<file path="src/rtl/halftone_pkg.sv">
// Shared constants for the halftone frame RAM path.
// Owner codes double as the arbiter state encoding.
package halftone_pkg;

    localparam int ADDR_W = 18;
    localparam int DATA_W = 8;
    localparam int IMG_W  = 512;

    localparam logic [1:0] OWNER_NONE = 2'b00;
    localparam logic [1:0] OWNER_P0   = 2'b01;
    localparam logic [1:0] OWNER_P1   = 2'b10;

    typedef enum logic [1:0] {
        ST_IDLE = OWNER_NONE,
        ST_OWN0 = OWNER_P0,
        ST_OWN1 = OWNER_P1
    } arb_state_t;

    function automatic logic [ADDR_W-1:0] pix_addr(
        input logic [8:0] x,
        input logic [8:0] y
    );
        return ADDR_W'(int'(y) * IMG_W + int'(x));
    endfunction

endpackage

</file>
<file path="src/rtl/rd_return_pipe.sv">
// Tracks in-flight RAM reads and which port issued them.
// Cleared asynchronously so reads in flight at reset never return.
module rd_return_pipe #(
    parameter int RD_LAT = 1
) (
    input  logic clk,
    input  logic rst_n,
    input  logic in_valid,
    input  logic in_tag,
    output logic out_valid,
    output logic out_tag
);

    logic [RD_LAT-1:0] valid_q;
    logic [RD_LAT-1:0] tag_q;

    always_ff @(posedge clk or negedge rst_n) begin
        if (!rst_n) begin
            valid_q <= '0;
            tag_q   <= '0;
        end else begin
            valid_q[0] <= in_valid;
            tag_q[0]   <= in_tag;
            for (int i = 1; i < RD_LAT; i++) begin
                valid_q[i] <= valid_q[i-1];
                tag_q[i]   <= tag_q[i-1];
            end
        end
    end

    assign out_valid = valid_q[RD_LAT-1];
    assign out_tag   = tag_q[RD_LAT-1];

endmodule

</file>
<file path="src/rtl/frame_ram_arbiter.sv">
// Two-port arbiter for the single-port frame RAM with lock-based
// atomic ownership, round-robin fairness and tagged read return.
module frame_ram_arbiter #(
    parameter int ADDR_W   = halftone_pkg::ADDR_W,
    parameter int DATA_W   = halftone_pkg::DATA_W,
    parameter int RD_LAT   = 1,
    parameter int MAX_LOCK = 64
) (
    input  logic              clk,
    input  logic              rst_n,
    input  logic              r0_req,
    input  logic              r0_we,
    input  logic              r0_lock,
    input  logic [ADDR_W-1:0] r0_addr,
    input  logic [DATA_W-1:0] r0_wdata,
    output logic              r0_gnt,
    output logic              r0_rvalid,
    output logic [DATA_W-1:0] r0_rdata,
    input  logic              r1_req,
    input  logic              r1_we,
    input  logic              r1_lock,
    input  logic [ADDR_W-1:0] r1_addr,
    input  logic [DATA_W-1:0] r1_wdata,
    output logic              r1_gnt,
    output logic              r1_rvalid,
    output logic [DATA_W-1:0] r1_rdata,
    output logic              ram_ren,
    output logic              ram_wen,
    output logic [ADDR_W-1:0] ram_addr,
    output logic [DATA_W-1:0] ram_idata,
    input  logic [DATA_W-1:0] ram_odata,
    output logic [1:0]        owner,
    output logic              lock_err
);

    import halftone_pkg::*;

    localparam int CNT_W = $clog2(MAX_LOCK + 1);
    localparam logic [CNT_W-1:0] CNT_LAST = CNT_W'(MAX_LOCK - 1);

    arb_state_t       state_q;
    logic             last_gnt_q;
    logic [CNT_W-1:0] lock_cnt_q;
    logic             gnt0;
    logic             gnt1;
    logic             timeout;
    logic             pipe_valid;
    logic             pipe_tag;

    // Last owned cycle: the owner may still issue, then ownership drops.
    assign timeout = (state_q != ST_IDLE) && (lock_cnt_q == CNT_LAST);

    always_comb begin
        gnt0 = 1'b0;
        gnt1 = 1'b0;
        unique case (state_q)
            ST_IDLE: begin
                if (r0_req && r1_req) begin
                    gnt0 = last_gnt_q;
                    gnt1 = ~last_gnt_q;
                end else begin
                    gnt0 = r0_req;
                    gnt1 = r1_req;
                end
            end
            ST_OWN0: gnt0 = r0_req;
            ST_OWN1: gnt1 = r1_req;
            default: begin
                gnt0 = 1'b0;
                gnt1 = 1'b0;
            end
        endcase
    end

    always_ff @(posedge clk or negedge rst_n) begin
        if (!rst_n) begin
            state_q    <= ST_IDLE;
            last_gnt_q <= 1'b1;
            lock_cnt_q <= '0;
        end else begin
            if (gnt0) begin
                last_gnt_q <= 1'b0;
            end else if (gnt1) begin
                last_gnt_q <= 1'b1;
            end
            unique case (state_q)
                ST_IDLE: begin
                    lock_cnt_q <= '0;
                    if (gnt0 && r0_lock) begin
                        state_q <= ST_OWN0;
                    end else if (gnt1 && r1_lock) begin
                        state_q <= ST_OWN1;
                    end
                end
                ST_OWN0: begin
                    lock_cnt_q <= lock_cnt_q + CNT_W'(1);
                    if (timeout) begin
                        state_q    <= ST_IDLE;
                        last_gnt_q <= 1'b0;
                    end else if ((gnt0 && !r0_lock) ||
                                 (!r0_req && !r0_lock)) begin
                        state_q <= ST_IDLE;
                    end
                end
                ST_OWN1: begin
                    lock_cnt_q <= lock_cnt_q + CNT_W'(1);
                    if (timeout) begin
                        state_q    <= ST_IDLE;
                        last_gnt_q <= 1'b1;
                    end else if ((gnt1 && !r1_lock) ||
                                 (!r1_req && !r1_lock)) begin
                        state_q <= ST_IDLE;
                    end
                end
                default: begin
                    state_q    <= ST_IDLE;
                    lock_cnt_q <= '0;
                end
            endcase
        end
    end

    always_comb begin
        ram_addr  = '0;
        ram_idata = '0;
        ram_ren   = 1'b0;
        ram_wen   = 1'b0;
        if (gnt0) begin
            ram_addr  = r0_addr;
            ram_idata = r0_wdata;
            ram_ren   = ~r0_we;
            ram_wen   = r0_we;
        end else if (gnt1) begin
            ram_addr  = r1_addr;
            ram_idata = r1_wdata;
            ram_ren   = ~r1_we;
            ram_wen   = r1_we;
        end
    end

    rd_return_pipe #(
        .RD_LAT(RD_LAT)
    ) u_rd_pipe (
        .clk      (clk),
        .rst_n    (rst_n),
        .in_valid (ram_ren),
        .in_tag   (gnt1),
        .out_valid(pipe_valid),
        .out_tag  (pipe_tag)
    );

    assign r0_gnt    = gnt0;
    assign r1_gnt    = gnt1;
    assign r0_rvalid = pipe_valid & ~pipe_tag;
    assign r1_rvalid = pipe_valid & pipe_tag;
    assign r0_rdata  = ram_odata;
    assign r1_rdata  = ram_odata;
    assign owner     = state_q;
    assign lock_err  = timeout;

endmodule

</file>
<file path="config.mk">
export PLATFORM = ihp-sg13g2
export DESIGN_NAME = frame_ram_arbiter
export DESIGN_NICKNAME = d
export VERILOG_FILES = /design/src/rtl/halftone_pkg.sv /design/src/rtl/rd_return_pipe.sv /design/src/rtl/frame_ram_arbiter.sv
export SDC_FILE = /design/constraint.sdc
export NUM_CORES = 1
export LEC_CHECK = 0
export ABC_AREA = 1
export BUFFER_PORTS_ARGS = -buffer_cell sg13g2_buf_4
export CORE_MARGIN = 20
export CORE_UTILIZATION = 39
export CTS_CLUSTER_DIAMETER = 100
export CTS_CLUSTER_SIZE = 4
export DETAILED_ROUTE_END_ITERATION = 7
export PLACE_DENSITY_LB_ADDON = 0.25
export SKIP_CTS_REPAIR_TIMING = 1
export SYNTH_ARGS = -nofsm -noshare
export SYNTH_HDL_FRONTEND = slang
export SYNTH_SLANG_ARGS = --single-unit
</file>
<file path="constraint.sdc">
create_clock -name clk -period 1.4 [get_ports clk]
set_clock_uncertainty 0.1 [all_clocks]
set_input_delay 0.14 -clock clk [delete_from_list [all_inputs] [get_ports clk]]
set_output_delay 0.14 -clock clk [all_outputs]
set_load 0.02 [all_outputs]
</file>
<file path="ihp-sg13g2_excerpts/config.mk">
# From ihp-sg13g2/config.mk (excerpt)
# A value set with ?= is a default, which the design's own settings replace.
export DONT_USE_CELLS += \
sg13g2_lgcp_1 \
sg13g2_sighold \
sg13g2_slgcp_1 \
sg13g2_dfrbp_2
export IO_PLACER_V ?= Metal2
export IO_PLACER_H ?= Metal3
export MIN_ROUTING_LAYER    ?= Metal2
export MAX_ROUTING_LAYER    ?= Metal5
</file>
<file path="ihp-sg13g2_excerpts/tech.lef">
# From ihp-sg13g2/lef/sg13g2_tech.lef (excerpt)
LAYER Metal2
  TYPE ROUTING ;
  DIRECTION VERTICAL ;
  PITCH 0.48 ;
  WIDTH 0.20 ;
END Metal2
LAYER Metal3
  TYPE ROUTING ;
  DIRECTION HORIZONTAL ;
  PITCH 0.42 ;
  WIDTH 0.20 ;
END Metal3
LAYER Metal4
  TYPE ROUTING ;
  DIRECTION VERTICAL ;
  PITCH 0.48 ;
  WIDTH 0.20 ;
END Metal4
LAYER Metal5
  TYPE ROUTING ;
  DIRECTION HORIZONTAL ;
  PITCH 0.42 ;
  WIDTH 0.20 ;
END Metal5
# From ihp-sg13g2/lef/sg13g2_stdcell.lef (excerpt)
SITE CoreSite
  CLASS CORE ;
  SIZE 0.48 BY 3.78 ;
END CoreSite
</file>
<file path="ihp-sg13g2_excerpts/setRC.tcl">
# From ihp-sg13g2/setRC.tcl (excerpt)
# kohm/um and pF/um, for estimates until the routed wires are extracted.
set_layer_rc -layer Metal2 -resistance 2.53519E-03 -capacitance 1.69121E-04
set_layer_rc -layer Metal3 -resistance 1.54329E-03 -capacitance 1.82832E-04
set_layer_rc -layer Metal4 -resistance 6.31424E-04 -capacitance 1.66454E-04
set_layer_rc -layer Metal5 -resistance 6.84051E-04 -capacitance 8.57431E-05
set_wire_rc -signal -resistance 2.07259E-03 -capacitance 1.73072E-04
set_wire_rc -clock -resistance 2.48603E-03 -capacitance 1.44812E-04
</file>
<file path="ihp-sg13g2_excerpts/cells.lib">
/* Parts of the Liberty data used for synthesis and timing (excerpt, values as in the source). It
   holds, for a selection of cell families, the type with the most total area after synthesis. It
   also covers part of the worst setup path after layout. Some of that path's arcs have their delay
   table, with only the index points near the path's slews and loads. Other cells, attributes and
   tables are omitted. */
/* ihp-sg13g2/lib/sg13g2_stdcell_typ_1p20V_25C.lib */
library (sg13g2_stdcell_typ_1p20V_25C) {
  delay_model : table_lookup;
  capacitive_load_unit (1,pf);
  leakage_power_unit : "1pW";
  time_unit : "1ns";
  voltage_unit : "1V";
  input_threshold_pct_fall : 50;
  input_threshold_pct_rise : 50;
  nom_temperature : 25;
  nom_voltage : 1.2;
  output_threshold_pct_fall : 50;
  output_threshold_pct_rise : 50;
  slew_lower_threshold_pct_fall : 20;
  slew_lower_threshold_pct_rise : 20;
  slew_upper_threshold_pct_fall : 80;
  slew_upper_threshold_pct_rise : 80;
  operating_conditions (sg13g2_stdcell_typ_1p20V_25C) {
    process : 1;
    temperature : 25;
    voltage : 1.2;
  }
  lu_table_template (TIMING_DELAY_7x7ds1) {
    variable_1 : input_net_transition;
    variable_2 : total_output_net_capacitance;
  }
  cell (sg13g2_buf_1) {
    area : 7.2576;
    cell_leakage_power : 110.317;
    pin (X) {
      direction : "output";
      function : "A";
    }
    pin (A) {
      direction : "input";
      capacitance : 0.00226339;
    }
  }
  cell (sg13g2_buf_4) {
    area : 14.5152;
    pin (X) {
      direction : "output";
      function : "A";
      timing () {
        related_pin : "A";
        timing_sense : positive_unate;
        timing_type : combinational;
        cell_rise (TIMING_DELAY_7x7ds1) {
          index_1 ("0.0186, 0.0966");
          index_2 ("0.001, 0.0936");
          values ( \
            "0.0708627, 0.146472", \
            "0.112562, 0.189354" \
          );
        }
      }
    }
    pin (A) {
      direction : "input";
      capacitance : 0.00370215;
    }
  }
  cell (sg13g2_dfrbpq_1) {
    area : 48.9888;
    cell_leakage_power : 510.516;
    pin (Q) {
      direction : "output";
      function : "IQ";
    }
    pin (CLK) {
      direction : "input";
      capacitance : 0.00276968;
    }
    pin (D) {
      direction : "input";
      capacitance : 0.00141962;
    }
    pin (RESET_B) {
      direction : "input";
      capacitance : 0.00508666;
    }
    ff (IQ,IQN) {
      clear : "RESET_B'";
      clocked_on : "CLK";
      next_state : "D";
    }
  }
  cell (sg13g2_dfrbpq_2) {
    area : 50.8032;
    pin (Q) {
      direction : "output";
      function : "IQ";
      timing () {
        related_pin : "CLK";
        timing_sense : non_unate;
        timing_type : rising_edge;
        cell_rise (TIMING_DELAY_7x7ds1) {
          index_1 ("0.0186, 0.0966");
          index_2 ("0.001, 0.0468, 0.078");
          values ( \
            "0.167479, 0.239245, 0.282804", \
            "0.205028, 0.276785, 0.320311" \
          );
        }
      }
    }
    pin (CLK) {
      direction : "input";
      capacitance : 0.00277906;
    }
    pin (D) {
      direction : "input";
      capacitance : 0.00142328;
    }
    pin (RESET_B) {
      direction : "input";
      capacitance : 0.00513072;
    }
    ff (IQ,IQN) {
      clear : "RESET_B'";
      clocked_on : "CLK";
      next_state : "D";
    }
  }
  cell (sg13g2_inv_1) {
    area : 5.4432;
    cell_leakage_power : 63.0032;
    pin (Y) {
      direction : "output";
      function : "!(A)";
    }
    pin (A) {
      direction : "input";
      capacitance : 0.00286745;
    }
  }
  cell (sg13g2_nand2_1) {
    area : 7.2576;
    cell_leakage_power : 81.2456;
    pin (Y) {
      direction : "output";
      function : "!(A*B)";
    }
    pin (A) {
      direction : "input";
      capacitance : 0.00288593;
    }
    pin (B) {
      direction : "input";
      capacitance : 0.00297812;
    }
  }
  cell (sg13g2_nand2_2) {
    area : 10.8864;
    pin (Y) {
      direction : "output";
      function : "!(A*B)";
      timing () {
        related_pin : "A";
        timing_sense : negative_unate;
        timing_type : combinational;
        cell_fall (TIMING_DELAY_7x7ds1) {
          index_1 ("0.0186, 0.0966");
          index_2 ("0.001, 0.0468");
          values ( \
            "0.027759, 0.128487", \
            "0.0486642, 0.169885" \
          );
        }
      }
    }
    pin (A) {
      direction : "input";
      capacitance : 0.00559162;
    }
    pin (B) {
      direction : "input";
      capacitance : 0.00571313;
    }
  }
  cell (sg13g2_nor2b_2) {
    area : 12.7008;
    pin (Y) {
      direction : "output";
      function : "!(A+!B_N)";
      timing () {
        related_pin : "A";
        timing_sense : negative_unate;
        timing_type : combinational;
        cell_rise (TIMING_DELAY_7x7ds1) {
          index_1 ("0.0186, 0.0966, 0.174");
          index_2 ("0.001, 0.0468");
          values ( \
            "0.0307219, 0.166918", \
            "0.0513053, 0.202243", \
            "0.0617032, 0.235822" \
          );
        }
      }
    }
    pin (A) {
      direction : "input";
      capacitance : 0.00567165;
    }
    pin (B_N) {
      direction : "input";
      capacitance : 0.00268047;
    }
  }
  cell (sg13g2_o21ai_1) {
    area : 9.072;
    cell_leakage_power : 126.64;
    pin (Y) {
      direction : "output";
      function : "!((A1+A2)*B1)";
    }
    pin (A1) {
      direction : "input";
      capacitance : 0.00337155;
    }
    pin (A2) {
      direction : "input";
      capacitance : 0.0033406;
    }
    pin (B1) {
      direction : "input";
      capacitance : 0.00320963;
    }
  }
}
</file>
Use of the excerpt's cells after synthesis:

Instances and area
* dfrbpq_1: count 12, area of all instances 587.9 sq um
* nand2_1: count 42, area of all instances 304.8 sq um
* o21ai_1: count 31, area of all instances 281.2 sq um
* inv_1: count 38, area of all instances 206.8 sq um
* buf_1: count 17, area of all instances 123.4 sq um
* nand2_2: count 5, area of all instances 54.4 sq um
* nor2b_2: count 2, area of all instances 25.4 sq um
* types not in the excerpt (10): count 35, area of all instances 308.4 sq um
* total: count 182, area of all instances 1892.4 sq um

Slew, load and delay along the final worst setup path:

With extracted wires. A load is pins plus wire; the timer also models wire resistance, so a delay can differ from the table's value at that load.

* path kind: flip-flop to output port
* launch clock arrival: 0.1622 ns

Arcs
* dfrbpq_2: arc CLK->Q, edge in and out rise->rise, input wire delay 0.0000 ns, input transition 0.0611 ns, load 0.0162 pF, cell delay 0.2116 ns
* nand2_2: arc B->Y, edge in and out rise->fall, input wire delay 0.0001 ns, input transition 0.0457 ns, load 0.0114 pF, cell delay 0.0653 ns
* inv_4: arc A->Y, edge in and out fall->rise, input wire delay 0.0000 ns, input transition 0.0495 ns, load 0.0172 pF, cell delay 0.0361 ns
* nand2_2: arc A->Y, edge in and out rise->fall, input wire delay 0.0002 ns, input transition 0.0294 ns, load 0.0112 pF, cell delay 0.0537 ns
* nor2b_2: arc A->Y, edge in and out fall->rise, input wire delay 0.0001 ns, input transition 0.0463 ns, load 0.0153 pF, cell delay 0.0820 ns
* nand2_2: arc A->Y, edge in and out rise->fall, input wire delay 0.0001 ns, input transition 0.0812 ns, load 0.0095 pF, cell delay 0.0663 ns
* nor2b_2: arc A->Y, edge in and out fall->rise, input wire delay 0.0001 ns, input transition 0.0494 ns, load 0.0130 pF, cell delay 0.0761 ns
* nand2b_2: arc B->Y, edge in and out rise->fall, input wire delay 0.0001 ns, input transition 0.0731 ns, load 0.0198 pF, cell delay 0.0895 ns
* nor2b_1: arc A->Y, edge in and out fall->rise, input wire delay 0.0002 ns, input transition 0.0765 ns, load 0.0061 pF, cell delay 0.0845 ns
* buf_4: arc A->X, edge in and out rise->rise, input wire delay 0.0000 ns, input transition 0.0755 ns, load 0.0230 pF, cell delay 0.1194 ns

* data arrival time: 1.0482 ns
* required time: 1.1600 ns
* setup slack: 0.1118 ns

==> run summary <==
power per cell area -> 521.0 nW/µm²
Crit Path Class -> reg -> out
crit share post-route -> 0.9201
total of max-cap violations -> 0
Cell variety after synth -> 17
GR Util All Layers -> 0.07220
Leakage -> 99.97 nW
final total power -> 1.735 mW
Yosys reg bits -> 12
WL Metal4 -> 80 µm
# Taps -> 0
cell chain of the critical path -> nand2_2 > inv_4 > nand2_2 > nor2b_2 > nand2_2 > nor2b_2 > nand2b_2 > nor2b_1 > buf_4
DRT Pass-1 Iters -> 4
largest net degree at the start of global routing -> 9
CP startpoint kind -> register
initial antenna violation count -> 0
first-pass GRT wire length -> 9.417 mm
Die H -> 109.7 µm
post-route ant nets -> 0
share of the synthesized area in the top cell type -> 0.3106
slowest CP cell -> dfrbpq_2
Final WS setup -> 111.8 ps
wirelength, routed -> 6.474 mm
vias per std cell -> 4.754
final-report max-slew violation count -> 0
hpwl dp -> 5.639 mm
Post-Syn Instances -> 182
share of cells above drive strength 1 -> 0.4449
clock latency on the worst-skew pair -> 170 ps
CP Data Arrival Time -> 1050 ps
initial drt markers -> 54
Metal3 WL post-DR -> 2.997 mm
core area -> 4442 µm²
Hold Path Class -> in -> reg
vias in the first global route -> 1,344
Post-Syn Area per Cell -> 10.40 µm²
YS warnings -> 1
Mapped Area -> 1892 µm²
post-place setup slack -> 158.6 ps
Final Setup Violations -> 0
most numerous cell in the Yosys netlist -> nand2_1
design area -> 3329 µm²
H-tree depth -> 1
CP required -> 1160 ps
sequential area share after synthesis -> 0.3106
max-fanout violation count -> 0
CTS tree -> done
synthesis-to-layout area growth -> 75.93%
# port buffers -> 94
Max Clock Freq -> 776.3 MHz
CP Capture Type -> output pin
Final Core Density -> 0.7496
syn_nets -> 250
status -> finished, final reports clean
hold path start -> r0_lock
CP startpoint -> lock_cnt_q[0]$_DFF_PN0_
die area -> 12,030 µm²
Die Wd -> 109.7 µm
min Tclk post-route -> 1288 ps
Initial Utilization -> 0.4261
IO Count -> 119
Worst Max-Slew Pin Slew -> 313.3 ps
GRT Residual Overflow -> 0
GP Congestion -> 0.6279
R2R Path Start -> owner[1]$_DFFE_PN0P_
DRC Markers -> 0
Reg clk slew, reported paths -> 70 ps
R2R Setup Slk -> 280 ps
n_diodes -> 0
non-filler cells, final -> 272
routed len/inst -> 23.80 µm
Nets -> 342
worst vdd ir -> 4.448 mV
# clock sinks -> 12
max incr delay on CP -> 210 ps
commonest cells in the netlist -> nand2_1 (42), inv_1 (38), o21ai_1 (31)
relative slew slack -> 0.8751
Fill cells -> 227
placed instance count -> 264
CP max FO -> 5
CTS Buf Count -> 3
Metal2 Wirelength -> 3.397 mm
Synth area leaders -> dfrbpq_1 (31%), nand2_1 (16%), o21ai_1 (15%)
Vias -> 1,293
largest area contributor in the netlist -> dfrbpq_1
Final Hold Viols -> 0
most frequent CP cell -> nand2_2
CTS max path bufs -> 2
Root Buffer -> buf_2
Placed Area -> 3177 µm²
# rows -> 17
Top FF cell, synth -> dfrbpq_1
==> through the flow <==
stage          hold WS [ps]  TNS [ps]
2_1_floorplan         137.0         0
3_3_place_gp          175.5         0
3_5_place_dp          175.4         0
4_1_cts               50.92    -599.8
5_1_grt               56.17    -133.8
6_report              50.72         0
==> layer usage <==
metal | part of all wire | global-route usage | up-vias
Metal1 | - | - | 724
Metal2 | 0.52 | 0.1679 | 542
Metal3 | 0.46 | 0.1237 | 27
Metal4 | 0.012 | 0.002765 | 0
Metal5 | 0 | 0 | -
==> cell type report <==
type                       instances  area [µm²]  share of cell area
multi-input combinational        109       925.3              0.2779
timing repair buffer             109        1562              0.4692
clock buffer                       3       27.22            0.008174
inverter                          39       221.4             0.06649
sequential                        12       593.3              0.1782
==> path summary, 6_finish.rpt <==
| path | endpoint | cells after the start |
|---|---|---|
| min reg2reg | lock_cnt_q[0]$_DFF_PN0_ | 1 |
| max in group asynchronous | u_rd_pipe.out_valid$_DFF_PN0_ | 2 |
| min | owner[0]$_DFFE_PN0P_ | 3 |
| min in group asynchronous | lock_cnt_q[4]$_DFF_PN0_ | 1 |
| max reg2reg | owner[1]$_DFFE_PN0P_ | 9 |
| max | lock_err | 9 |
==> flip-flops by register name, indices dropped and copies added (netlist names) <==
name,flops
u_rd_pipe.out_valid,1
last_gnt_q,1
owner,2
lock_cnt_q,7
u_rd_pipe.out_tag,1
==> critical path: cells and delay by family, from the launching register on <==
family	cells	cell delay (ps)
buffers and inverters	2	160
flip-flops	1	210
AND/OR/NAND/NOR	7	520
==> layout by cell type (no fill, tap or decap) <==
cell      synthesis  layout
buf_2             5       4
dfrbpq_1         12       9
a21oi_1           2       2
inv_4             1       1
nand2_1          42      40
nand4_1           1       1
nor2b_1           4       4
nand2b_1          3       3
nand2_2           5       7
nor3_1            5       5
inv_2             0       2
buf_1            17       7
buf_4             0      97
nor2_1           10      10
o21ai_1          31      31
dfrbpq_2          0       3
inv_1            38      36
nand3_1           3       3
nand2b_2          1       1
buf_8             0       4
nor2b_2           2       2
==> power by group <==
| part | internal (mW) | total (mW) | switching, mW |
|---|---|---|---|
| clock network | 0.0429 | 0.108 | 0.0651 |
| registers | 0.566 | 0.600 | 0.0338 |
| logic | 0.503 | 1.03 | 0.523 |
| total | 1.11 | 1.73 | 0.622 |
==> cell families after synthesis <==
| logic type | share of synthesized area |
|---|---|
| compound gates | 0.1582 |
| flops | 0.3106 |
| buf+inv | 0.2042 |
| simple gates | 0.3269 |
Note: power is estimated with default switching activity, not from simulation.
